This design was run with modified .lib files in place of the original ASAP7 PDK's. Gate delays, capacitances and power were changed (see the excerpt below), so these are not the results of the original ASAP7. The PDK's .lef, .gds and wire RC files are unchanged.

**config.mk**
```make
export PLATFORM = asap7
export DESIGN_NAME = byte_reg_bank
export DESIGN_NICKNAME = d
export VERILOG_FILES = /design/src/rtl/byte_reg_bank.sv
export SDC_FILE = /design/constraint.sdc
export NUM_CORES = 1
export LEC_CHECK = 0
export BUFFER_PORTS_ARGS = -buffer_cell BUFx4_ASAP7_75t_R
export CORE_UTILIZATION = 46
export CORNER = WC
export DETAILED_ROUTE_END_ITERATION = 10
export MAX_ROUTING_LAYER = M5
export PLACE_DENSITY = 0.62
export SETUP_SLACK_MARGIN = 10.0
export SYNTH_ARGS = -nofsm -noshare
export SYNTH_HDL_FRONTEND = slang
export SYNTH_SLANG_ARGS = --single-unit
export WC_NLDM_LIB_FILES = /design/modified/asap7sc7p5t_AO_RVT_SS_nldm_211120.lib /design/modified/asap7sc7p5t_INVBUF_RVT_SS_nldm_220122.lib /design/modified/asap7sc7p5t_OA_RVT_SS_nldm_211120.lib /design/modified/asap7sc7p5t_SIMPLE_RVT_SS_nldm_211120.lib /design/modified/asap7sc7p5t_SEQ_RVT_SS_nldm_220123.lib
```
**constraint.sdc**
```tcl
# times in ps, capacitances in fF
create_clock -name clk -period 1360 [get_ports clk]
set_input_delay 68 -clock clk [delete_from_list [all_inputs] [get_ports clk]]
set_output_delay 68 -clock clk [all_outputs]
set_load 2 [all_outputs]
```
**src/rtl/byte_reg_bank.sv**
```systemverilog
// Bank of DEPTH x WIDTH registers loaded one byte per cycle, either by explicit
// register/lane address or by an auto-advancing stream pointer.
module byte_reg_bank #(
    parameter int unsigned WIDTH = 32,
    parameter int unsigned DEPTH = 4
) (
    input  logic                             clk,
    input  logic                             rst_n,
    input  logic                             wr_en,
    input  logic [7:0]                       wr_data,
    input  logic [$clog2(DEPTH)-1:0]         wr_reg,
    input  logic [$clog2(WIDTH/8)-1:0]       wr_sel,
    input  logic                             stream_mode,
    input  logic                             ptr_rst,
    input  logic                             clr_en,
    input  logic [$clog2(DEPTH)-1:0]         clr_reg,
    input  logic [$clog2(DEPTH)-1:0]         rd_reg,
    output logic [WIDTH-1:0]                 rd_data,
    output logic [DEPTH-1:0]                 valid,
    output logic [$clog2(WIDTH/8)-1:0]       byte_ptr,
    output logic [$clog2(DEPTH)-1:0]         reg_ptr,
    output logic                             word_done
);

    localparam int unsigned BYTES = WIDTH / 8;
    localparam int unsigned BW    = $clog2(BYTES);
    localparam int unsigned RW    = $clog2(DEPTH);

    typedef enum logic [0:0] {StIdle, StFill} mode_e;

    logic [WIDTH-1:0] mem_q  [DEPTH];
    logic [WIDTH-1:0] mem_d  [DEPTH];
    logic [BYTES-1:0] mask_q [DEPTH];
    logic [BYTES-1:0] mask_d [DEPTH];

    logic [BW-1:0] byte_ptr_q, byte_ptr_d;
    logic [RW-1:0] reg_ptr_q, reg_ptr_d;
    logic          word_done_q, word_done_d;

    mode_e         mode;
    logic          stream_wr;
    logic          addr_wr;
    logic          do_wr;
    logic [RW-1:0] tgt_reg;
    logic [BW-1:0] tgt_sel;

    always_comb begin
        mode      = stream_mode ? StFill : StIdle;
        stream_wr = (mode == StFill) && wr_en && !ptr_rst;
        addr_wr   = (mode == StIdle) && wr_en &&
                    (int'(wr_reg) < int'(DEPTH)) && (int'(wr_sel) < int'(BYTES));
        do_wr     = stream_wr || addr_wr;
        tgt_reg   = (mode == StFill) ? reg_ptr_q : wr_reg;
        tgt_sel   = (mode == StFill) ? byte_ptr_q : wr_sel;
    end

    // Clear is applied after the write so a same-register collision drops the write.
    always_comb begin
        for (int r = 0; r < int'(DEPTH); r++) begin
            mem_d[r]  = mem_q[r];
            mask_d[r] = mask_q[r];
            for (int b = 0; b < int'(BYTES); b++) begin
                if (do_wr && int'(tgt_reg) == r && int'(tgt_sel) == b) begin
                    mem_d[r][8*b +: 8] = wr_data;
                    mask_d[r][b]       = 1'b1;
                end
            end
            if (clr_en && int'(clr_reg) == r) begin
                mem_d[r]  = '0;
                mask_d[r] = '0;
            end
        end
    end

    always_comb begin
        byte_ptr_d  = byte_ptr_q;
        reg_ptr_d   = reg_ptr_q;
        word_done_d = 1'b0;
        if (ptr_rst) begin
            byte_ptr_d = '0;
            reg_ptr_d  = '0;
        end else if (stream_wr) begin
            if (int'(byte_ptr_q) == int'(BYTES) - 1) begin
                byte_ptr_d  = '0;
                word_done_d = 1'b1;
                reg_ptr_d   = (int'(reg_ptr_q) == int'(DEPTH) - 1) ? '0 : reg_ptr_q + RW'(1);
            end else begin
                byte_ptr_d = byte_ptr_q + BW'(1);
            end
        end
    end

    always_ff @(posedge clk or negedge rst_n) begin
        if (!rst_n) begin
            for (int r = 0; r < int'(DEPTH); r++) begin
                mem_q[r]  <= '0;
                mask_q[r] <= '0;
            end
            byte_ptr_q  <= '0;
            reg_ptr_q   <= '0;
            word_done_q <= 1'b0;
        end else begin
            for (int r = 0; r < int'(DEPTH); r++) begin
                mem_q[r]  <= mem_d[r];
                mask_q[r] <= mask_d[r];
            end
            byte_ptr_q  <= byte_ptr_d;
            reg_ptr_q   <= reg_ptr_d;
            word_done_q <= word_done_d;
        end
    end

    always_comb begin
        rd_data = '0;
        for (int r = 0; r < int'(DEPTH); r++) begin
            if (int'(rd_reg) == r) rd_data = mem_q[r];
        end
        for (int r = 0; r < int'(DEPTH); r++) begin
            valid[r] = &mask_q[r];
        end
    end

    assign byte_ptr  = byte_ptr_q;
    assign reg_ptr   = reg_ptr_q;
    assign word_done = word_done_q;

endmodule
```
**asap7_excerpts/config.mk**
```make
# Excerpt of asap7/config.mk
# A value set with ?= is a default, which the design's own settings replace.
export DONT_USE_CELLS          = *x1p*_ASAP7* *xp*_ASAP7*
export DONT_USE_CELLS          += SDF* ICG*
export MIN_ROUTING_LAYER       ?= M2
export MIN_CLK_ROUTING_LAYER   ?= M4
export MAX_ROUTING_LAYER       ?= M7
```
**asap7_excerpts/tech.lef**
```lef
# Excerpt of asap7/lef/asap7_tech_1x_201209.lef
LAYER M1
  TYPE ROUTING ;
  DIRECTION VERTICAL ;
  PITCH 0.036 ;
  WIDTH 0.018 ;
END M1
LAYER M2
  TYPE ROUTING ;
  DIRECTION HORIZONTAL ;
  WIDTH 0.018 ;
  PITCH 0.045 0.036 ;
END M2
LAYER M3
  TYPE ROUTING ;
  DIRECTION VERTICAL ;
  PITCH 0.036 ;
  WIDTH 0.018 ;
END M3
LAYER M4
  TYPE ROUTING ;
  DIRECTION HORIZONTAL ;
  PITCH 0.048 ;
  WIDTH 0.024 ;
END M4
LAYER M5
  TYPE ROUTING ;
  DIRECTION VERTICAL ;
  PITCH 0.048 ;
  WIDTH 0.024 ;
END M5
LAYER M6
  TYPE ROUTING ;
  DIRECTION HORIZONTAL ;
  PITCH 0.064 ;
  WIDTH 0.032 ;
END M6
LAYER M7
  TYPE ROUTING ;
  DIRECTION VERTICAL ;
  PITCH 0.064 ;
  WIDTH 0.032 ;
  TYPE ROUTING ;
  DIRECTION VERTICAL ;
END M7
# Excerpt of asap7/lef/asap7sc7p5t_28_R_1x_220121a.lef
SITE asap7sc7p5t
  CLASS CORE ;
  SIZE 0.054 BY 0.270 ;
END asap7sc7p5t
```
**asap7_excerpts/setRC.tcl**
```tcl
# Excerpt of asap7/setRC.tcl
# kohm/um and fF/um, for estimates until the routed wires are extracted.
set_layer_rc -layer M2 -resistance 4.62311E-02 -capacitance 1.84542E-01
set_layer_rc -layer M3 -resistance 3.63251E-02 -capacitance 1.53955E-01
set_layer_rc -layer M4 -resistance 2.03083E-02 -capacitance 1.89434E-01
set_layer_rc -layer M5 -resistance 1.93005E-02 -capacitance 1.71593E-01
set_layer_rc -layer M6 -resistance 1.18619E-02 -capacitance 1.76146E-01
set_layer_rc -layer M7 -resistance 1.25311E-02 -capacitance 1.47030E-01
set_wire_rc -signal -resistance 3.23151E-02 -capacitance 1.73323E-01
set_wire_rc -clock -resistance 5.13971E-02 -capacitance 1.44549E-01
```
**asap7_excerpts/modified/cells.lib**
```liberty
/* modified .lib (not the original values) */
/* An excerpt, not the whole library; the values are the modified ones that the flow read. Cells:
   for some kinds of gate, the type with the most instances after synthesis (run 1). It also covers
   part of the worst setup path after layout (run 1). Delay tables are given for some arcs of that
   path, cut to the rows and columns near its slews and loads. Where several tables fit an arc's
   edges, the slowest sets its delay; tables that set no delay on this path are left out. Further
   tables are examples, with their first few index points only. All files have the units and
   conditions of the first. Everything else is left out. */
/* /design/modified/asap7sc7p5t_AO_RVT_SS_nldm_211120.lib (modified) */
library (asap7sc7p5t_AO_RVT_SS_nldm_211120) {
  delay_model : table_lookup;
  capacitive_load_unit (1,ff);
  leakage_power_unit : "1pW";
  time_unit : "1ps";
  voltage_unit : "1V";
  input_threshold_pct_fall : 50;
  input_threshold_pct_rise : 50;
  nom_voltage : 0.63;
  output_threshold_pct_fall : 50;
  output_threshold_pct_rise : 50;
  slew_lower_threshold_pct_fall : 10;
  slew_lower_threshold_pct_rise : 10;
  slew_upper_threshold_pct_fall : 90;
  slew_upper_threshold_pct_rise : 90;
  lu_table_template (delay_template_7x7_x1) {
    variable_1 : input_net_transition;
    variable_2 : total_output_net_capacitance;
  }
  cell (AO21x1_ASAP7_75t_R) {
    area : 0.08748;
    leakage_power () {
      value : 1100.94;
    }
    pin (Y) {
      direction : output;
      function : "(A1 * A2) + (B)";
      timing () {
        related_pin : "B";
        timing_sense : positive_unate;
        timing_type : combinational;
        when : "(!A1 * A2)";
        cell_rise (delay_template_7x7_x1) {
          index_1 ("20, 40, 80");
          index_2 ("0.72, 1.44");
          values ( \
            "38.5055, 46.0873", \
            "47.2423, 54.9316", \
            "59.4703, 67.2687" \
          );
        }
      }
    }
    pin (A1) {
      direction : input;
      capacitance : 0.504216;
      rise_capacitance : 0.504216;
      fall_capacitance : 0.496919;
    }
    pin (A2) {
      direction : input;
      capacitance : 0.517687;
      rise_capacitance : 0.517454;
      fall_capacitance : 0.517687;
    }
    pin (B) {
      direction : input;
      capacitance : 0.518558;
      rise_capacitance : 0.514834;
      fall_capacitance : 0.518558;
    }
  }
}
/* /design/modified/asap7sc7p5t_INVBUF_RVT_SS_nldm_220122.lib (modified) */
library (asap7sc7p5t_INVBUF_RVT_SS_nldm_211120) {
  lu_table_template (delay_template_7x7_x1) {
    variable_1 : input_net_transition;
    variable_2 : total_output_net_capacitance;
  }
  cell (BUFx2_ASAP7_75t_R) {
    area : 0.0729;
    leakage_power () {
      value : 1489.86;
    }
    pin (Y) {
      direction : output;
      function : "A";
      timing () {
        related_pin : "A";
        timing_sense : positive_unate;
        timing_type : combinational;
        cell_rise (delay_template_7x7_x1) {
          index_1 ("160, 320");
          index_2 ("11.52, 23.04");
          values ( \
            "151.745, 210.386", \
            "183.553, 242.244" \
          );
        }
      }
    }
    pin (A) {
      direction : input;
      capacitance : 0.552085;
      rise_capacitance : 0.552085;
      fall_capacitance : 0.551949;
    }
  }
  cell (INVx1_ASAP7_75t_R) {
    area : 0.04374;
    leakage_power () {
      value : 523.297;
    }
    pin (Y) {
      direction : output;
      function : "!A";
    }
    pin (A) {
      direction : input;
      capacitance : 0.648218;
      rise_capacitance : 0.648218;
      fall_capacitance : 0.647485;
    }
  }
  cell (INVx2_ASAP7_75t_R) {
    area : 0.05832;
    pin (Y) {
      direction : output;
      function : "!A";
      timing () {
        related_pin : "A";
        timing_sense : negative_unate;
        timing_type : combinational;
        cell_rise (delay_template_7x7_x1) {
          index_1 ("40, 80, 160");
          index_2 ("1.44, 2.88");
          values ( \
            "24.0708, 32.8141", \
            "31.799, 43.912", \
            "41.624, 58.1099" \
          );
        }
      }
    }
    pin (A) {
      direction : input;
      capacitance : 1.24248;
      rise_capacitance : 1.24248;
      fall_capacitance : 1.24057;
    }
  }
}
/* /design/modified/asap7sc7p5t_OA_RVT_SS_nldm_211120.lib (modified) */
library (asap7sc7p5t_OA_RVT_SS_nldm_211120) {
  lu_table_template (delay_template_7x7_x1) {
    variable_1 : input_net_transition;
    variable_2 : total_output_net_capacitance;
  }
  cell (OA211x2_ASAP7_75t_R) {
    area : 0.11664;
    pin (Y) {
      direction : output;
      function : "(A1 * B * C) + (A2 * B * C)";
      timing () {
        related_pin : "A2";
        timing_sense : positive_unate;
        timing_type : combinational;
        cell_rise (delay_template_7x7_x1) {
          index_1 ("40, 80");
          index_2 ("23.04, 46.08");
          values ( \
            "117.089, 188.014", \
            "127.412, 198.285" \
          );
        }
      }
    }
    pin (A1) {
      direction : input;
      capacitance : 0.50682;
      rise_capacitance : 0.50406;
      fall_capacitance : 0.50682;
    }
    pin (A2) {
      direction : input;
      capacitance : 0.539171;
      rise_capacitance : 0.539171;
      fall_capacitance : 0.538667;
    }
    pin (B) {
      direction : input;
      capacitance : 0.408735;
      rise_capacitance : 0.408735;
      fall_capacitance : 0.403127;
    }
    pin (C) {
      direction : input;
      capacitance : 0.420175;
      rise_capacitance : 0.420175;
      fall_capacitance : 0.412461;
    }
  }
  cell (OA21x2_ASAP7_75t_R) {
    area : 0.10206;
    leakage_power () {
      value : 1023.23;
    }
    pin (Y) {
      direction : output;
      function : "(A1 * B) + (A2 * B)";
    }
    pin (A1) {
      direction : input;
      capacitance : 0.574566;
      rise_capacitance : 0.569331;
      fall_capacitance : 0.574566;
    }
    pin (A2) {
      direction : input;
      capacitance : 0.608075;
      rise_capacitance : 0.608075;
      fall_capacitance : 0.607202;
    }
    pin (B) {
      direction : input;
      capacitance : 0.595401;
      rise_capacitance : 0.595401;
      fall_capacitance : 0.588613;
    }
  }
}
/* /design/modified/asap7sc7p5t_SIMPLE_RVT_SS_nldm_211120.lib (modified) */
library (asap7sc7p5t_SIMPLE_RVT_SS_nldm_211120) {
  lu_table_template (delay_template_7x7_x1) {
    variable_1 : input_net_transition;
    variable_2 : total_output_net_capacitance;
  }
  power_lut_template (power_template_7x7_x1) {
    variable_1 : input_transition_time;
    variable_2 : total_output_net_capacitance;
  }
  cell (AND2x2_ASAP7_75t_R) {
    area : 0.08748;
    leakage_power () {
      value : 1716.43;
    }
    pin (Y) {
      direction : output;
      function : "(A * B)";
      internal_power () {
        related_pin : "B";
        rise_power (power_template_7x7_x1) {
          index_1 ("5, 10, 20");
          index_2 ("1.44, 2.88, 5.76");
          values ( \
            "0.0833088, 0.0869388, 0.0901626", \
            "0.08229, 0.0856794, 0.0889914", \
            "0.0801594, 0.0832986, 0.0864258" \
          );
        }
      }
    }
    pin (A) {
      direction : input;
      capacitance : 0.563845;
      rise_capacitance : 0.563845;
      fall_capacitance : 0.550814;
    }
    pin (B) {
      direction : input;
      capacitance : 0.617889;
      rise_capacitance : 0.617259;
      fall_capacitance : 0.617889;
    }
  }
  cell (AND4x1_ASAP7_75t_R) {
    area : 0.10206;
    pin (Y) {
      direction : output;
      function : "(A * B * C * D)";
      timing () {
        related_pin : "D";
        timing_sense : positive_unate;
        timing_type : combinational;
        cell_rise (delay_template_7x7_x1) {
          index_1 ("80, 160, 320");
          index_2 ("0.72, 1.44");
          values ( \
            "68.4342, 76.7496", \
            "78.9093, 87.3899", \
            "94.5031, 103.718" \
          );
        }
      }
    }
    pin (A) {
      direction : input;
      capacitance : 0.696857;
      rise_capacitance : 0.696028;
      fall_capacitance : 0.696857;
    }
    pin (B) {
      direction : input;
      capacitance : 0.643786;
      rise_capacitance : 0.643786;
      fall_capacitance : 0.632686;
    }
    pin (C) {
      direction : input;
      capacitance : 0.639209;
      rise_capacitance : 0.639209;
      fall_capacitance : 0.62618;
    }
    pin (D) {
      direction : input;
      capacitance : 0.663366;
      rise_capacitance : 0.663366;
      fall_capacitance : 0.648651;
    }
  }
  cell (NAND2x1_ASAP7_75t_R) {
    area : 0.08748;
    leakage_power () {
      value : 673.134;
    }
    pin (Y) {
      direction : output;
      function : "(!A) + (!B)";
      timing () {
        related_pin : "A";
        timing_sense : negative_unate;
        timing_type : combinational;
        cell_rise (delay_template_7x7_x1) {
          index_1 ("5, 10, 20");
          index_2 ("0.72, 1.44, 2.88");
          values ( \
            "16.7568, 22.0701, 32.4729", \
            "18.5974, 23.9564, 34.4023", \
            "22.5576, 27.8841, 38.3304" \
          );
        }
      }
    }
    pin (A) {
      direction : input;
      capacitance : 0.841658;
      rise_capacitance : 0.841658;
      fall_capacitance : 0.812102;
    }
    pin (B) {
      direction : input;
      capacitance : 0.841244;
      rise_capacitance : 0.84116;
      fall_capacitance : 0.841244;
    }
  }
  cell (NOR2x1_ASAP7_75t_R) {
    area : 0.08748;
    leakage_power () {
      value : 1068.5;
    }
    pin (Y) {
      direction : output;
      function : "(!A * !B)";
      timing () {
        related_pin : "A";
        timing_sense : negative_unate;
        timing_type : combinational;
        cell_rise (delay_template_7x7_x1) {
          index_1 ("5, 10");
          index_2 ("0.72, 1.44");
          values ( \
            "11.9924, 15.9915", \
            "13.396, 17.4248" \
          );
        }
      }
      internal_power () {
        related_pin : "B";
        rise_power (power_template_7x7_x1) {
          index_1 ("5, 10, 20");
          index_2 ("0.72, 1.44, 2.88");
          values ( \
            "0.159366, 0.161685, 0.162959", \
            "0.155093, 0.157875, 0.160203", \
            "0.151646, 0.153909, 0.157384" \
          );
        }
      }
    }
    pin (A) {
      direction : input;
      capacitance : 0.940205;
      rise_capacitance : 0.913092;
      fall_capacitance : 0.940205;
    }
    pin (B) {
      direction : input;
      capacitance : 0.955654;
      rise_capacitance : 0.955654;
      fall_capacitance : 0.953931;
    }
  }
  cell (OR3x1_ASAP7_75t_R) {
    area : 0.08748;
    leakage_power () {
      value : 817.183;
    }
    pin (Y) {
      direction : output;
      function : "(A) + (B) + (C)";
      timing () {
        related_pin : "A";
        timing_sense : positive_unate;
        timing_type : combinational;
        cell_rise (delay_template_7x7_x1) {
          index_1 ("5, 10, 20");
          index_2 ("0.72, 1.44");
          values ( \
            "17.3257, 21.7149", \
            "18.8964, 23.3072", \
            "22.0288, 26.4162" \
          );
        }
      }
    }
    pin (A) {
      direction : input;
      capacitance : 0.527212;
      rise_capacitance : 0.527212;
      fall_capacitance : 0.526501;
    }
    pin (B) {
      direction : input;
      capacitance : 0.490467;
      rise_capacitance : 0.484137;
      fall_capacitance : 0.490467;
    }
    pin (C) {
      direction : input;
      capacitance : 0.490967;
      rise_capacitance : 0.48239;
      fall_capacitance : 0.490967;
    }
  }
  cell (TIEHIx1_ASAP7_75t_R) {
    area : 0.04374;
    leakage_power () {
      value : 0.778679;
    }
    pin (H) {
      direction : output;
      function : "1";
    }
  }
  cell (XNOR2x2_ASAP7_75t_R) {
    area : 0.16038;
    leakage_power () {
      value : 1771.18;
    }
    pin (Y) {
      direction : output;
      function : "(A * B) + (!A * !B)";
      timing () {
        related_pin : "A";
        timing_sense : positive_unate;
        timing_type : combinational;
        when : "B";
        cell_rise (delay_template_7x7_x1) {
          index_1 ("5, 10");
          index_2 ("1.44, 2.88");
          values ( \
            "44.794, 53.0607", \
            "46.653, 54.9227" \
          );
        }
      }
    }
    pin (A) {
      direction : input;
      capacitance : 1.05556;
      rise_capacitance : 1.05461;
      fall_capacitance : 1.05556;
    }
    pin (B) {
      direction : input;
      capacitance : 1.00479;
      rise_capacitance : 1.00479;
      fall_capacitance : 0.905168;
    }
  }
}
/* /design/modified/asap7sc7p5t_SEQ_RVT_SS_nldm_220123.lib (modified) */
library (asap7sc7p5t_SEQ_RVT_SS_nldm_220123) {
  lu_table_template (delay_template_7x7) {
    variable_1 : input_net_transition;
    variable_2 : total_output_net_capacitance;
  }
  power_lut_template (passive_power_template_7x1) {
    variable_1 : input_transition_time;
  }
  cell (DFFASRHQNx1_ASAP7_75t_R) {
    area : 0.37908;
    leakage_power () {
      value : 3203.51;
    }
    pin (QN) {
      direction : output;
      function : "IQN";
      timing () {
        related_pin : "CLK";
        timing_sense : non_unate;
        timing_type : rising_edge;
        cell_fall (delay_template_7x7) {
          index_1 ("40, 80");
          index_2 ("1.44, 2.88, 5.76");
          values ( \
            "119.497, 136.126, 160.147", \
            "132.428, 149.058, 173.104" \
          );
        }
      }
    }
    pin (CLK) {
      direction : input;
      capacitance : 0.455681;
      rise_capacitance : 0.455681;
      fall_capacitance : 0.455066;
      internal_power () {
        when : "(!D * !RESETN * !SETN * !QN)";
        rise_power (passive_power_template_7x1) {
          index_1 ("5, 10, 20");
          values ( \
            "0.180428, 0.179092, 0.176975" \
          );
        }
      }
    }
    pin (D) {
      direction : input;
      capacitance : 0.554202;
      rise_capacitance : 0.554202;
      fall_capacitance : 0.547778;
    }
    pin (RESETN) {
      direction : input;
      capacitance : 0.739226;
      rise_capacitance : 0.739226;
      fall_capacitance : 0.736119;
    }
    pin (SETN) {
      direction : input;
      capacitance : 1.07773;
      rise_capacitance : 1.07773;
      fall_capacitance : 1.0772;
    }
    ff (IQN,IQNN) {
      clear : "!SETN";
      clocked_on : "CLK";
      next_state : "!D";
      preset : "!RESETN";
    }
  }
}
```
# results with the modified .lib
### Word level (Yosys, flattened, before mapping)

Cells that the tools add are included.

| word-level totals | value |
|---|---|
| bits of input ports | 22 |
| register bits | 149 |
| logic and storage cells | 165 |

| operators by class | value |
|---|---|
| add/sub/neg operators | 2 |
| reduce and logical (&&, ||, !) cells | 56 |
| muxes and demuxes | 57 |
| bitwise gates (word level) | 1 |
| equality and inequality tests | 14 |

Operators by type and width:

| operator | count |
|---|---|
| 32-bit two-way mux | 8 |
| 8-bit two-way mux | 16 |
| 2-bit nonzero test | 18 |
| 1-bit logical AND | 27 |
| 1-bit two-way mux | 20 |
| 2-bit two-way mux | 9 |
| 2-bit equality test, second input constant | 8 |
| 4-bit two-way mux | 4 |
| 4-bit AND reduction | 4 |
| 2-bit by 1-bit equality test with 1-bit output, second input constant | 6 |
| 2-bit logical NOT | 4 |
| 2-bit by 1-bit adder with 2-bit output, second input constant | 2 |
| 2-bit AND reduction | 1 |
| 1-bit logical NOT | 1 |
| 1-bit logical OR | 1 |
| 1-bit inverter | 1 |

### Depth between registers and ports, before layout

Gate-level depths: netlist (run 1).

| logic depth | value |
|---|---|
| word-level depth | 8 |
| mapped depth | 8 |
| mapped depth without buffers | 5 |

### Worst setup path before layout (run 1)

Ideal clock, no wire load.

| path | value |
|---|---|
| kind | register -> register |
| from | reg reg_ptr_q[0] (netlist: reg_ptr[0]) |
| to | reg mem_q[15] (netlist name) |
| setup time | 40.1 ps |
| arrival time | 530.0 ps |
| cell stages (with the launch flop) | 8 |
| data required time | 1319.9 ps |
| slack | 789.9 ps |
| cell sequence | DFFASRHQNx1 -> INVx2 -> AND4x2 -> OA222x2 -> BUFx3 -> BUFx4f -> AND2x2 -> OA21x2 |

| between the ends | value |
|---|---|
| cells in the longest elaborated chain, start to end | 5 |

RTL lines:

| item | line | source |
|---|---|---|
| start: declaration | 37 | `logic [RW-1:0] reg_ptr_q, reg_ptr_d;` |
| start signal: assignment | 108 | `reg_ptr_q <= reg_ptr_d;` |
| 2-bit two-way mux | 53 | `tgt_reg = (mode == StFill) ? reg_ptr_q : wr_reg;` |
| 2-bit by 1-bit equality test with 1-bit output | 63 | `if (do_wr && int'(tgt_reg) == r && int'(tgt_sel) == b) begin` |
| 1-bit logical AND (2 in a row) | 63 |  |
| 2-bit nonzero test (no source line) | n/a |  |
| end signal: indexed assignment | 104 | `mem_q[r] <= mem_d[r];` |
| end: declaration | 31 | `logic [WIDTH-1:0] mem_q [DEPTH];` |

No other way between the ends.
A chain may end at the register's enable or synchronous reset.

### Worst setup path after layout (run 1)

| path | value |
|---|---|
| from | reg reg_ptr_q[0] (netlist: reg_ptr[0]) |
| to | reg mem_q[65] (netlist name) |

| between the ends | value |
|---|---|
| cells in the longest elaborated chain, start to end | 5 |

RTL lines:

| item | line |
|---|---|
| 2-bit two-way mux | 53 |
| 2-bit equality test | 63 |
| 1-bit logical AND (2 in a row) | 63 |
| 2-bit nonzero test (no source line) | n/a |

No other way between the ends.

### Cells and area after synthesis (run 1), for the excerpt's cell types

Instances and area:

| library cell | count | area (µm²) |
|---|---|---|
| DFFASRHQNx1 | 149 | 56.483 |
| NOR2x1 | 128 | 11.197 |
| AND2x2 | 98 | 8.573 |
| AO21x1 | 98 | 8.573 |
| INVx1 | 86 | 3.762 |
| OA21x2 | 71 | 7.246 |
| BUFx2 | 48 | 3.499 |
| AND4x1 | 41 | 4.184 |
| NAND2x1 | 36 | 3.149 |
| OA211x2 | 34 | 3.966 |
| OR3x1 | 5 | 0.437 |
| INVx2 | 5 | 0.292 |
| XNOR2x2 | 3 | 0.481 |
| TIEHIx1 | 1 | 0.044 |
| types not in the excerpt (22) | 144 | 19.012 |
| all cells | 947 | 130.899 |

### Worst setup path after layout (run 1), arc by arc

Extracted parasitics: loads include the wires, and delays are computed at the effective capacitance, not at the whole load.

| launch | value |
|---|---|
| kind | register -> register |
| launch clock arrival | 223.7 ps |

Arcs:

| library cell | arc | transitions | input wire delay (ps) | input slew (ps) | fanout | load capacitance (fF) | arc delay (ps) |
|---|---|---|---|---|---|---|---|
| DFFASRHQNx1 | CLK -> QN | rise -> fall | 0.0 | 43.9 | 4 | 3.90 | 145.6 |
| INVx2 | A -> Y | fall -> rise | 0.7 | 84.4 | 3 | 2.55 | 41.8 |
| AND4x2 | A -> Y | rise -> rise | 0.1 | 51.3 | 5 | 4.47 | 92.0 |
| OA211x2 | A2 -> Y | rise -> rise | 0.4 | 62.1 | 23 | 24.39 | 121.1 |
| BUFx2 | A -> Y | rise -> rise | 8.4 | 189.5 | 14 | 13.14 | 164.6 |
| AND4x1 | D -> Y | rise -> rise | 0.5 | 166.8 | 1 | 0.60 | 78.1 |
| AO21x1 | B -> Y | rise -> rise | 0.0 | 31.3 | 1 | 0.72 | 43.4 |

| at the end point | value |
|---|---|
| arrival time | 920.4 ps |
| data required time | 1542.0 ps |
| slack | 621.6 ps |

# results with the modified .lib
==> metrics.log, run 1 <==
[metrics] Max stage delay on crit path: roughly 160 ps
[metrics] maximum resistive drop on vdd: between 0.6 and 0.7 mV
[metrics] Final Max Tran Viols: 0
[metrics] number of top-level pins: between 60 and 70
[metrics] remaining antenna violation count: 0
[metrics] number of global-route vias before repair: 7889
[metrics] hold-fix buffers at CTS: 19
[metrics] total count of hold-check failures in the final report: 1
[metrics] average cell area after synthesis: 0.138 sq um
[metrics] Highest Clock Rate: about 1.4 GHz
[metrics] number of input and output port buffers inserted: between 60 and 70
[metrics] fraction of layout instances using a drive strength above 1: 35.4%
[metrics] DRC Markers: 0
[metrics] setup repair after global routing missed its margin: false
[metrics] first-pass GRT wire length: between 4000 and 5000 um
[metrics] commonest non-fill, non-tap cells in the layout: DFFASRHQNx1 (149), TIEHIx1 (149), NOR2x1 (128), AO21x1 (98), AND2x2 (98)
[metrics] Buffers & Inverters on Critical Path: 2
[metrics] endpoint arrival time on the critical path: around 900 ps
[metrics] Die ar.: about 360 sq um
[metrics] class of the tightest hold or removal check: in -> async
[metrics] Post-Route Skew: ~16 ps
[metrics] number of max-cap violations: 0
[metrics] failing checks: negative hold slack
[metrics] Chip Width: 18.9 um
[metrics] worst reg2reg path depth: 6
[metrics] cell at the root of the clock tree: BUFx4
[metrics] cell taking the most area after synthesis: DFFASRHQNx1
[metrics] fraction of the cycle the final worst path needs: a little over half
[metrics] leakage power figure: around 1.2 uW
[metrics] worst path cell trace: INVx2, AND4x2, OA211x2, BUFx2, AND4x1, AO21x1
[metrics] first drt pass iteration count: 4
[metrics] Via Count: between 8000 and 9000
[metrics] clock sink count: approximately 150
[metrics] relative area change from synthesis to final layout: 11.1%
[metrics] Final Critical Period: about 740 ps
[metrics] Inserted Diodes: 0
[metrics] placeable core region: 281 sq um
[metrics] critical path start-end classification: reg -> reg
[metrics] Crit. Startpoint: reg_ptr[0]
[metrics] total of endpoints with negative setup slack in the final report: 0
[metrics] detailed placement HPWL: 1890 um
[metrics] total congestion overflow: 0
[metrics] Post-CTS Repair Setup Buffers: 0
[metrics] number of rows in the core area: a little over 60
[metrics] unique cell type count in the Yosys netlist: 36
[metrics] count of H-tree levels built during CTS: 4
[metrics] crit path max fanout: 23
[metrics] Clock transition at path regs: roughly 44 ps
[metrics] CTS tree: built
[metrics] Longest Clk Path Bufs: 2
[metrics] number of flip-flops and latches in the synthesized netlist: approximately 150
[metrics] gpl congestion: ~0.59
[metrics] pwr dens: 1420 mW/mm^2
[metrics] actual slew at the worst max-slew pin: between 200 and 300 ps
[metrics] Crit. End Element: register
[metrics] fill cell instance count of the final layout: 1502
[metrics] average wire per standard cell: between 2 and 2.5 um
[metrics] number of warnings printed during yosys synthesis: 1
[metrics] worst relative slew slack: 10.3%
[metrics] required arrival time at the worst endpoint: between 1500 and 2000 ps
[metrics] sum of negative setup slack: 0 ps
[metrics] worst hold slack: -2.40 ps
[metrics] post-layout power: approximately 210 uW
[metrics] overall die height: 18.9 um
[metrics] starting DRC count in detailed routing: 184
[metrics] critical-path cell with the highest stage delay: BUFx2
[metrics] fraction of post-synthesis cell area in the top cell type by area: 43.1%
[metrics] beginning of the worst register-to-register path: reg_ptr[0]
[metrics] share of the yosys chip area belonging to registers: 43.1%
[metrics] Post-Syn Area: 131 sq um
[metrics] Crit Reg-Reg Endpoint: mem_q[65]
[metrics] result of the run: finished, violations left
[metrics] crit path launch type: register
[metrics] largest net degree at the start of global routing: 85
[metrics] cts bufs inserted: 17
[metrics] number of vias per cell: approximately 7
[metrics] cell count after synthesis: around 950
[metrics] dominant delay contributor by cell family on the critical path: buffers and inverters
[metrics] Global Route Usage Sum: a little over an eighth
[metrics] cells taking the most area after synthesis: DFFASRHQNx1 (43%), NOR2x1 (8.6%), AND2x2 (6.5%)
[metrics] Post-layout nets: 1143
[metrics] clock latency of the later-clocked register in the worst-skew pair: between 200 and 250 ps
[metrics] Register-to-Register Setup Slack: a little over 600 ps
[metrics] wire length after detailed routing: between 3000 and 4000 um
[metrics] instance count on the critical path: 6
[metrics] Starting Density: 46.6%
[metrics] core utilization of the finished layout: approximately half
Yosys cell counts:
cell / n
OA21x2: 71
INVx1: 86
AND2x4: 1
AO31x2: 1
AOI21x1: 8
NAND2x1: 36
AND4x1: 41
OAI21x1: 1
XNOR2x2: 3
NAND2x2: 8
NOR2x1: 128
OR3x1: 5
BUFx6f: 8
OR4x1: 4
BUFx5: 5
OA221x2: 4
AND3x1: 25
BUFx4f: 3
AO32x1: 2
AND5x2: 2
INVx2: 5
AO21x2: 30
OA211x2: 34
AND2x2: 98
TIEHIx1: 1
BUFx8: 10
AO21x1: 98
OA222x2: 4
NOR2x2: 1
DFFASRHQNx1: 149
OR2x2: 4
BUFx12f: 9
AND2x6: 1
BUFx3: 3
AND4x2: 10
BUFx2: 48
logic make-up (layout without fill, tap and decap cells):
logic type | count (synthesis) | after routing | synth area share [%]
other | 1 | 149 | 0.0334
buffers and inverters | 177 | 216 | 10.7
DFF | 149 | 149 | 43.1
and+or+nand+nor | 364 | 364 | 25.9
AOI/OAI and AO/OA | 253 | 253 | 19.9
xor gates and xnor gates | 3 | 3 | 0.368
per-stage QoR:
stage / area, sq um / instances / setup WS (ps)
floorplan: 137 / 1095 / 790
global placement: 139 / 1206 / 613
detailed placement: 139 / 1206 / 601
CTS: 145 / 1257 / 628
global route: 145 / 1258 / 603
finish: 145 / 1258 / 622
cell type report:
cell class / instances / area [sq um] / area share [%]
flip-flops and latches: 149 / 56.5 / 38.9
inverters: 91 / 4.05 / 2.79
clock buffers: 20 / 3.88 / 2.67
clock inverters: 12 / 1.33 / 0.913
multi-input cells: 620 / 60.3 / 41.5
well taps: 124 / 3.62 / 2.49
tie cells: 149 / 6.52 / 4.48
repair buffers: 93 / 9.16 / 6.30
worst max path at each step:
stage                     end  slack [ps]
global placement    mem_q[75]         613
detailed placement  mem_q[71]         601
finish              mem_q[65]         622
global route        mem_q[72]         603
CTS                 mem_q[65]         628
floorplan           mem_q[15]         790
sequential cells by signal (all words and copies together) (netlist names):
name / flops
byte_ptr: 2
mask_q: 16
word_done: 1
reg_ptr: 2
mem_q: 128
worst reg2reg max path, stage by stage (launching register included):
cell,delay [ps]
DFFASRHQNx1,146
INVx2,42
AND4x2,92
OA211x2,121
BUFx2,173
AND4x1,79
AO21x1,43
per-layer routing:
metal | wire length (um) | GRT usage, % | vias up
M1 | - | - | 3331
M2 | 1200 | 25.6 | 5079
M3 | 1550 | 21.4 | 543
M4 | 257 | 1.86 | 40
M5 | 37 | 1.69 | 0
M6 | 0 | - | 0
M7 | 0 | - | -
power breakdown:
part           switching (uW)  internal (uW)
Sequential               4.59           60.3
Clock                    46.1           50.9
Combinational            25.4           17.3
No activity file was read; power rests on OpenSTA's default activity.
==> inputs of run 2 (changes only) <==
--- a/config.mk
+++ b/config.mk
@@ -5,12 +5,13 @@
 export SDC_FILE = /design/constraint.sdc
 export NUM_CORES = 1
 export LEC_CHECK = 0
+export ABC_AREA = 1
 export BUFFER_PORTS_ARGS = -buffer_cell BUFx4_ASAP7_75t_R
 export CORE_UTILIZATION = 46
 export CORNER = WC
 export DETAILED_ROUTE_END_ITERATION = 10
 export MAX_ROUTING_LAYER = M5
-export PLACE_DENSITY = 0.62
+export PLACE_DENSITY = 0.65
 export SETUP_SLACK_MARGIN = 10.0
 export SYNTH_ARGS = -nofsm -noshare
 export SYNTH_HDL_FRONTEND = slang
==> constraint.sdc (replaced) <==
# times in ps, capacitances in fF
create_clock -name clk -period 630 [get_ports clk]
set_input_delay 31.5 -clock clk [delete_from_list [all_inputs] [get_ports clk]]
set_output_delay 31.5 -clock clk [all_outputs]
set_load 2 [all_outputs]
# results with the modified .lib
==> run 2 against run 1 <==
Compared with the run above:
- the run now ends clean
- clock skew grew 0.18 ps
- utilization is 3.5 points higher
- count of clock-buffer cells in the layout grew 2
- wire length increased by 3.4%
- area after synthesis shrank 2.7%
- sequential cell count stayed put
- final cell count fell by 8.3%
- largest cell class unchanged
==> metrics.log, run 2 <==
[metrics] count of H-tree levels built during CTS: 4 (unchanged)
[metrics] adder and majority gate portion of the synthesized area: 0% (unchanged)
[metrics] remaining antenna violation count: 0 (unchanged)
[metrics] average wire per standard cell: 2.73 um (was 2.43 um)
[metrics] Clock transition at path regs: 46 ps (was 44 ps)
[metrics] unique cell type count in the Yosys netlist: 31 (was 36)
[metrics] maximum resistive drop on vdd: 1.68 mV (was 0.623 mV)
[metrics] number of vias per cell: 7.49 (was 7.15)
[metrics] Via Count: 8640 (was 8993)
[metrics] crit path max fanout: 32 (was 23)
[metrics] share of synthesized registers carrying an async set or reset: 100% (unchanged)
[metrics] clock sink count: 149 (unchanged)
[metrics] Post-CTS Repair Setup Buffers: 0 (unchanged)
[metrics] cell count after synthesis: 759 (was 947)
[metrics] relative area change from synthesis to final layout: 18.4% (was 11.1%)
[metrics] sum of negative setup slack: 0 ps (unchanged)
[metrics] xor and xnor fraction of the mapped netlist area: 0.126% (was 0.368%)
[metrics] Die ar.: 347 sq um (was 356 sq um)
[metrics] crit path launch type: register (unchanged)
[metrics] Post-Syn Area: 127 sq um (was 131 sq um)
[metrics] dominant cell by count in the synthesized netlist: OAI21x1 (was DFFASRHQNx1)
[metrics] Synth top cells by count: OAI21x1 (171), DFFASRHQNx1 (149), NAND3x1 (129), NOR2x1 (72), OA21x2 (40) (was DFFASRHQNx1 (149), NOR2x1 (128), AND2x2 (98), AO21x1 (98), INVx1 (86))
[metrics] wire length after detailed routing: 3160 um (was 3050 um)
[metrics] number of top-level pins: 63 (unchanged)
[metrics] commonest non-fill, non-tap cells in the layout: OAI21x1 (171), DFFASRHQNx1 (149), TIEHIx1 (149), NAND3x1 (129), NOR2x1 (72) (was DFFASRHQNx1 (149), TIEHIx1 (149), NOR2x1 (128), AO21x1 (98), AND2x2 (98))
[metrics] fraction of the cycle the final worst path needs: 92.3% (was 54.3%)
[metrics] gpl congestion: 0.628 (was 0.593)
[metrics] Crit Reg-Reg Endpoint: mem_q[99] (was mem_q[65])
[metrics] class of the tightest hold or removal check: in -> async (unchanged)
[metrics] share of the yosys chip area belonging to registers: 44.3% (was 43.1%)
[metrics] register with the highest flop count: mem_q (unchanged)
[metrics] largest net degree at the start of global routing: 77 (was 85)
[metrics] clock latency of the later-clocked register in the worst-skew pair: 225 ps (was 224 ps)
[metrics] Final Max Tran Viols: 0 (unchanged)
[metrics] Global Route Usage Sum: 14.8% (was 13.5%)
[metrics] fraction of layout instances using a drive strength above 1: 22.9% (was 35.4%)
[metrics] combinational family with the most area after synthesis: simple AND/OR/NAND/NOR gates (unchanged)
[metrics] cells taking the most area after synthesis: DFFASRHQNx1 (44%), NAND3x1 (16%), OAI21x1 (16%) (was DFFASRHQNx1 (43%), NOR2x1 (8.6%), AND2x2 (6.5%))
[metrics] most used flip-flop cell after synthesis: DFFASRHQNx1 (unchanged)
[metrics] Register-to-Register Setup Slack: 48 ps (was 622 ps)
[metrics] Inserted Diodes: 0 (unchanged)
[metrics] fill cell instance count of the final layout: 1428 (was 1502)
[metrics] critical path start-end classification: reg -> reg (unchanged)
[metrics] actual slew at the worst max-slew pin: 291 ps (was 287 ps)
[metrics] number of max-cap violations: 0 (unchanged)
[metrics] largest registers: mem_q x128, mask_q x16 (unchanged)
[metrics] leakage power figure: 0.974 uW (was 1.24 uW)
[metrics] Starting Density: 46.6% (about the same)
[metrics] cell at the root of the clock tree: BUFx4 (unchanged)
[metrics] Final Cell Area: 151 sq um (was 145 sq um)
[metrics] post-layout power: 533 uW (was 206 uW)
[metrics] fraction of post-synthesis cell area in the top cell type by area: 44.3% (was 43.1%)
[metrics] number of global-route vias before repair: 7645 (was 7889)
[metrics] number of flip-flops in the largest register: 128 (unchanged)
[metrics] required arrival time at the worst endpoint: 842 ps (was 1542 ps)
[metrics] result of the run: finished, final reports clean (was finished, violations left)
[metrics] number of rows in the core area: 61 (was 62)
[metrics] setup repair after global routing missed its margin: false (unchanged)
[metrics] simple-gate share of the synthesized area: 26.3% (was 25.9%)
[metrics] DRC Markers: 0 (unchanged)
[metrics] starting DRC count in detailed routing: 204 (was 184)
[metrics] Post-Route Skew: 16.4 ps (was 16.3 ps)
[metrics] Longest Clk Path Bufs: 2 (unchanged)
[metrics] worst reg2reg path depth: 8 (was 6)
[metrics] detailed placement HPWL: 2160 um (was 1890 um)
[metrics] overall die height: 18.6 um (was 18.9 um)
[metrics] Crit. End Element: register (unchanged)
[metrics] first drt pass iteration count: 4 (unchanged)
[metrics] first-pass GRT wire length: 4690 um (was 4610 um)
[metrics] synthesized-area fraction occupied by ao, oa, aoi and oai cells: 23.9% (was 19.9%)
[metrics] Chip Width: 18.6 um (was 18.9 um)
[metrics] CTS tree: built (unchanged)
[metrics] average cell area after synthesis: 0.168 sq um (was 0.138 sq um)
[metrics] core utilization of the finished layout: 55.2% (was 51.7%)
[metrics] leading cell type in the layout, fill and taps excluded: OAI21x1
[metrics] Post-layout nets: 1041 (was 1143)
[metrics] endpoint arrival time on the critical path: 794 ps (was 920 ps)
[metrics] beginning of the worst register-to-register path: reg_ptr[0] (unchanged)
[metrics] cts bufs inserted: 17 (unchanged)
[metrics] total congestion overflow: 0 (unchanged)
[metrics] number of input and output port buffers inserted: 62 (unchanged)
[metrics] total count of hold-check failures in the final report: 0 (was 1)
[metrics] number of warnings printed during yosys synthesis: 1 (unchanged)
[metrics] Final Critical Period: 582 ps (was 738 ps)
[metrics] Highest Clock Rate: 1.72 GHz (was 1.35 GHz)
[metrics] number of flip-flops and latches in the synthesized netlist: 149 (unchanged)
[metrics] placeable core region: 273 sq um (was 281 sq um)
[metrics] pwr dens: 3530 mW/mm^2 (was 1420 mW/mm^2)
[metrics] worst relative slew slack: 9.12% (was 10.3%)
[metrics] cell area reported after detailed placement: 142 sq um (was 139 sq um)
[metrics] total of endpoints with negative setup slack in the final report: 0 (unchanged)
[metrics] cell taking the most area after synthesis: DFFASRHQNx1 (unchanged)
[run 2: cell count changes after synthesis, moves of 22 or more]
cell     change
AO21x2      -30
AND4x1      -37
INVx1       -47
OAI22x1     +22
AO21x1      -92
BUFx2       -41
NAND3x1    +129
NOR2x1      -56
AND2x2      -98
OA211x2     -33
OA21x2      -31
OAI21x1    +170
[run 2: through the flow]
step	worst slack, ps	hold slack, ps	cells
2_1_floorplan	146	-1.55	907
3_3_place_gp	86.7	83.3	1076
3_5_place_dp	87.3	81.4	1076
4_1_cts	48.6	4.30	1154
5_1_grt	25.1	2.89	1154
6_report	48.3	5.98	1154
[run 2: critical path, cell delays in order, from the launching register on]
cell and delay (ps):
DFFASRHQNx1 153, INVx1 50, NOR2x1 26, NOR2x1 45
NOR3x1 31, BUFx6f 111, NAND3x1 61, OAI21x1 24
BUFx2 57
[run 2: routing by layer]
metal	routed length, um	global-route usage (%)	share of wire (%)
M4	282	2.23	8.9
M5	99	3.12	3.1
M6	0	-	0
M7	0	-	0
M2	1210	27.7	38
M3	1570	22.6	50
[run 2: worst max-delay path by stage]
stage | start | end | slack, ps | cells past startpoint
final | reg_ptr[0] | mem_q[99] | 48 | 8
after global routing | reg_ptr[0] | mem_q[99] | 25 | 8
after CTS | reg_ptr[0] | mem_q[99] | 49 | 8
after detailed placement | reg_ptr[0] | mem_q[70] | 87 | 6
after global placement | rd_reg[1] | rd_data[1] | 87 | 7
after floorplan | reg_ptr[0] | mem_q[100] | 146 | 7
[run 2: power by group]
| group | switching, uW | internal [uW] |
|---|---|---|
| Combinational | 97.2 | 45.0 |
| Clock | 97.8 | 124 |
| Sequential | 21.9 | 146 |
[run 2: kinds of logic after synthesis]
logic type | after synthesis
AO/OA/AOI/OAI | 259
XOR/XNOR | 1
buffers and inverters | 85
flip-flops | 149
other | 1
AND/OR/NAND/NOR | 264
[run 2: final cells by class]
type,count,area (sq um),area share (%)
Multi-Input combinational cell,524,64.0,42.5
Sequential cell,149,56.5,37.4
Timing Repair Buffer,133,12.7,8.39
Tie cell,149,6.52,4.32
Clock buffer,22,4.51,2.99
Tap cell,122,3.56,2.36
Inverter,45,2.14,1.42
Clock inverter,10,0.919,0.609
[run 2: timing repair]
item                                    4_1_cts  5_1_grt
hold buffers                                 46        0
endpoints found under the hold margin       225        0
endpoints found under the setup margin        0        0
==> inputs of run 3 (changes only) <==
--- a/config.mk
+++ b/config.mk
@@ -7,6 +7,7 @@
 export LEC_CHECK = 0
 export ABC_AREA = 1
 export BUFFER_PORTS_ARGS = -buffer_cell BUFx4_ASAP7_75t_R
+export CORE_ASPECT_RATIO = 0.75
 export CORE_UTILIZATION = 46
 export CORNER = WC
 export DETAILED_ROUTE_END_ITERATION = 10
# results with the modified .lib
==> run 3 against run 2 <==
Compared with the run above:
- sequential share of layout area grew 0.21 points
- count of clock-buffer cells in the layout grew 5
- clock power grew 2%
- via count grew 1.2%
- sequential power is essentially flat
- critical endpoint is now mem_q[32]
==> metrics.log, run 3 (same netlist as run 2, synthesis figures left out) <==
[metrics] result of the run: finished, final reports clean (unchanged)
[metrics] fraction of layout instances using a drive strength above 1: 22.3% (was 22.9%)
[metrics] cts bufs inserted: 17 (unchanged)
[metrics] number of max-cap violations: 0 (unchanged)
[metrics] Final Max Tran Viols: 0 (unchanged)
[metrics] worst relative slew slack: 12.0% (was 9.12%)
[metrics] DRC Markers: 0 (unchanged)
[metrics] largest net degree at the start of global routing: 75 (was 77)
[metrics] Post-layout nets: 1034 (was 1041)
[metrics] fill cell instance count of the final layout: 1389 (was 1428)
[metrics] wire length after detailed routing: 3110 um (was 3160 um)
[metrics] Detail Route M4 WL: 355 um (was 282 um)
[metrics] crit path launch type: register (unchanged)
[metrics] number of rows in the core area: 53 (was 61)
[metrics] pwr dens: 3590 mW/mm^2 (was 3530 mW/mm^2)
[metrics] number of vias per cell: 7.73 (was 7.49)
[metrics] Crit. End Element: register (unchanged)
[metrics] Post-Route Skew: 16.4 ps (about the same)
[metrics] min setup slack post-route: 67.2 ps (was 48.3 ps)
[metrics] Inserted Diodes: 0 (unchanged)
[metrics] first-pass GRT wire length: 4610 um (was 4690 um)
[metrics] crit path max fanout: 32 (unchanged)
[metrics] Die ar.: 348 sq um (was 347 sq um)
[metrics] clock sink count: 149 (unchanged)
[metrics] setup repair after global routing missed its margin: false (unchanged)
[metrics] endpoint arrival time on the critical path: 772 ps (was 794 ps)
[metrics] count of H-tree levels built during CTS: 4 (unchanged)
[metrics] leading cell type in the layout, fill and taps excluded: OAI21x1 (unchanged)
[metrics] gpl congestion: 0.636 (was 0.628)
[metrics] CTS tree: built (unchanged)
[metrics] total of endpoints with negative setup slack in the final report: 0 (unchanged)
[metrics] relative area change from synthesis to final layout: 17.7% (was 18.4%)
[metrics] M3 Wirelength: 1400 um (was 1570 um)
[metrics] number of input and output port buffers inserted: 62 (unchanged)
[metrics] number of top-level pins: 63 (unchanged)
[metrics] core utilization of the finished layout: 54.7% (was 55.2%)
[metrics] clock latency of the later-clocked register in the worst-skew pair: 227 ps (was 225 ps)
[metrics] worst-case setup slack after placement: 113 ps (was 87.3 ps)
[metrics] commonest non-fill, non-tap cells in the layout: OAI21x1 (171), DFFASRHQNx1 (149), TIEHIx1 (149), NAND3x1 (129), NOR2x1 (72) (unchanged)
[metrics] class of the tightest hold or removal check: in -> reg (was in -> async)
[metrics] critical path start-end classification: reg -> reg (unchanged)
[metrics] total count of hold-check failures in the final report: 0 (unchanged)
[metrics] Via Count: 8744 (was 8640)
[metrics] Longest Clk Path Bufs: 2 (unchanged)
[metrics] fraction of the cycle the final worst path needs: 89.3% (was 92.3%)
[metrics] first drt pass iteration count: 6 (was 4)
[metrics] Final Critical Period: 563 ps (was 582 ps)
[metrics] sum of negative setup slack: 0 ps (unchanged)
[metrics] M2 WL: 1310 um (was 1210 um)
[metrics] number of global-route vias before repair: 7352 (was 7645)
[metrics] maximum resistive drop on vdd: 1.53 mV (was 1.68 mV)
[metrics] number of flip-flops in the largest register: 128 (unchanged)
[metrics] Chip Width: 21.2 um (was 18.6 um)
[metrics] Global Route Usage Sum: 14.4% (was 14.8%)
[metrics] Highest Clock Rate: 1.78 GHz (was 1.72 GHz)
[metrics] detailed placement HPWL: 2210 um (was 2160 um)
[metrics] total congestion overflow: 0 (unchanged)
[metrics] average wire per standard cell: 2.75 um (was 2.73 um)
[metrics] placeable core region: 274 sq um (was 273 sq um)
[metrics] cell area reported after detailed placement: 141 sq um (was 142 sq um)
[metrics] actual slew at the worst max-slew pin: 282 ps (was 291 ps)
[metrics] cell at the root of the clock tree: BUFx4 (unchanged)
[metrics] register with the highest flop count: mem_q (unchanged)
[metrics] required arrival time at the worst endpoint: 839 ps (was 842 ps)
[metrics] Final Cell Area: 150 sq um (was 151 sq um)
[metrics] largest registers: mem_q x128, mask_q x16 (unchanged)
[metrics] Clock transition at path regs: 40 ps (was 46 ps)
[metrics] starting DRC count in detailed routing: 169 (was 204)
[metrics] leakage power figure: 0.965 uW (was 0.974 uW)
[metrics] Starting Density: 46.4% (was 46.6%)
[metrics] worst hold slack: 16.1 ps (was 5.98 ps)
[metrics] overall die height: 16.4 um (was 18.6 um)
[metrics] remaining antenna violation count: 0 (unchanged)
-- run 3: stage by stage --
stage / total power, uW / cells
5_1_grt: 556 / 1131
3_5_place_dp: 310 / 1054
6_report: 538 / 1131
4_1_cts: 540 / 1130
2_1_floorplan: 271 / 907
3_3_place_gp: 309 / 1054
-- run 3: worst paths after layout --
check / start / endpoint / slack [ps] / depth (start not counted)
min in group asynchronous: rst_n / mask_q[12] / 44 / 6
hold / removal: clr_reg[1] / mem_q[77] / 16 / 6
max in group asynchronous: rst_n / mem_q[38] / 433 / 7
setup / recovery: reg_ptr[0] / mem_q[32] / 67 / 8
setup reg to reg: reg_ptr[0] / mem_q[32] / 67 / 8
hold reg to reg: mem_q[44] / mem_q[44] / 95 / 1
-- run 3: worst max-delay path, stage by stage, from the launching register on --
cell	delay (ps)
DFFASRHQNx1	153
INVx1	50
NOR2x1	27
NOR2x1	45
NOR3x1	32
BUFx6f	105
NAND3x1	46
BUFx2	62
OAI21x1	17
-- run 3: where the power goes --
| part | internal [uW] | leakage [uW] | switching [uW] |
|---|---|---|---|
| clock | 138 | 0.0874 | 88.2 |
| sequential | 146 | 0.226 | 22.6 |
| combinational | 44.7 | 0.651 | 97.6 |
-- run 3: area by class of cell --
| class | instances | area [sq um] | area share (%) |
|---|---|---|---|
| Tie cell | 149 | 6.52 | 4.35 |
| Timing Repair Buffer | 126 | 12.1 | 8.08 |
| Inverter | 45 | 2.14 | 1.43 |
| Clock inverter | 5 | 0.292 | 0.194 |
| Sequential cell | 149 | 56.5 | 37.7 |
| Clock buffer | 27 | 5.28 | 3.52 |
| Multi-Input combinational cell | 524 | 64.0 | 42.7 |
| Tap cell | 106 | 3.09 | 2.06 |
-- run 3: timing repair --
item	in CTS	in global routing
setup buffers	0	0
hold buffers	44	1
endpoints found under the hold margin	246	8
-- run 3: layer usage --
layer,vias to the layer above,global-route usage (%),share of wire (%)
M7,-,-,0
M6,0,-,0
M5,0,1.60,1.5
M4,69,4.46,11
M3,584,19.8,45
M2,5087,28.6,42
M1,3004,-,-
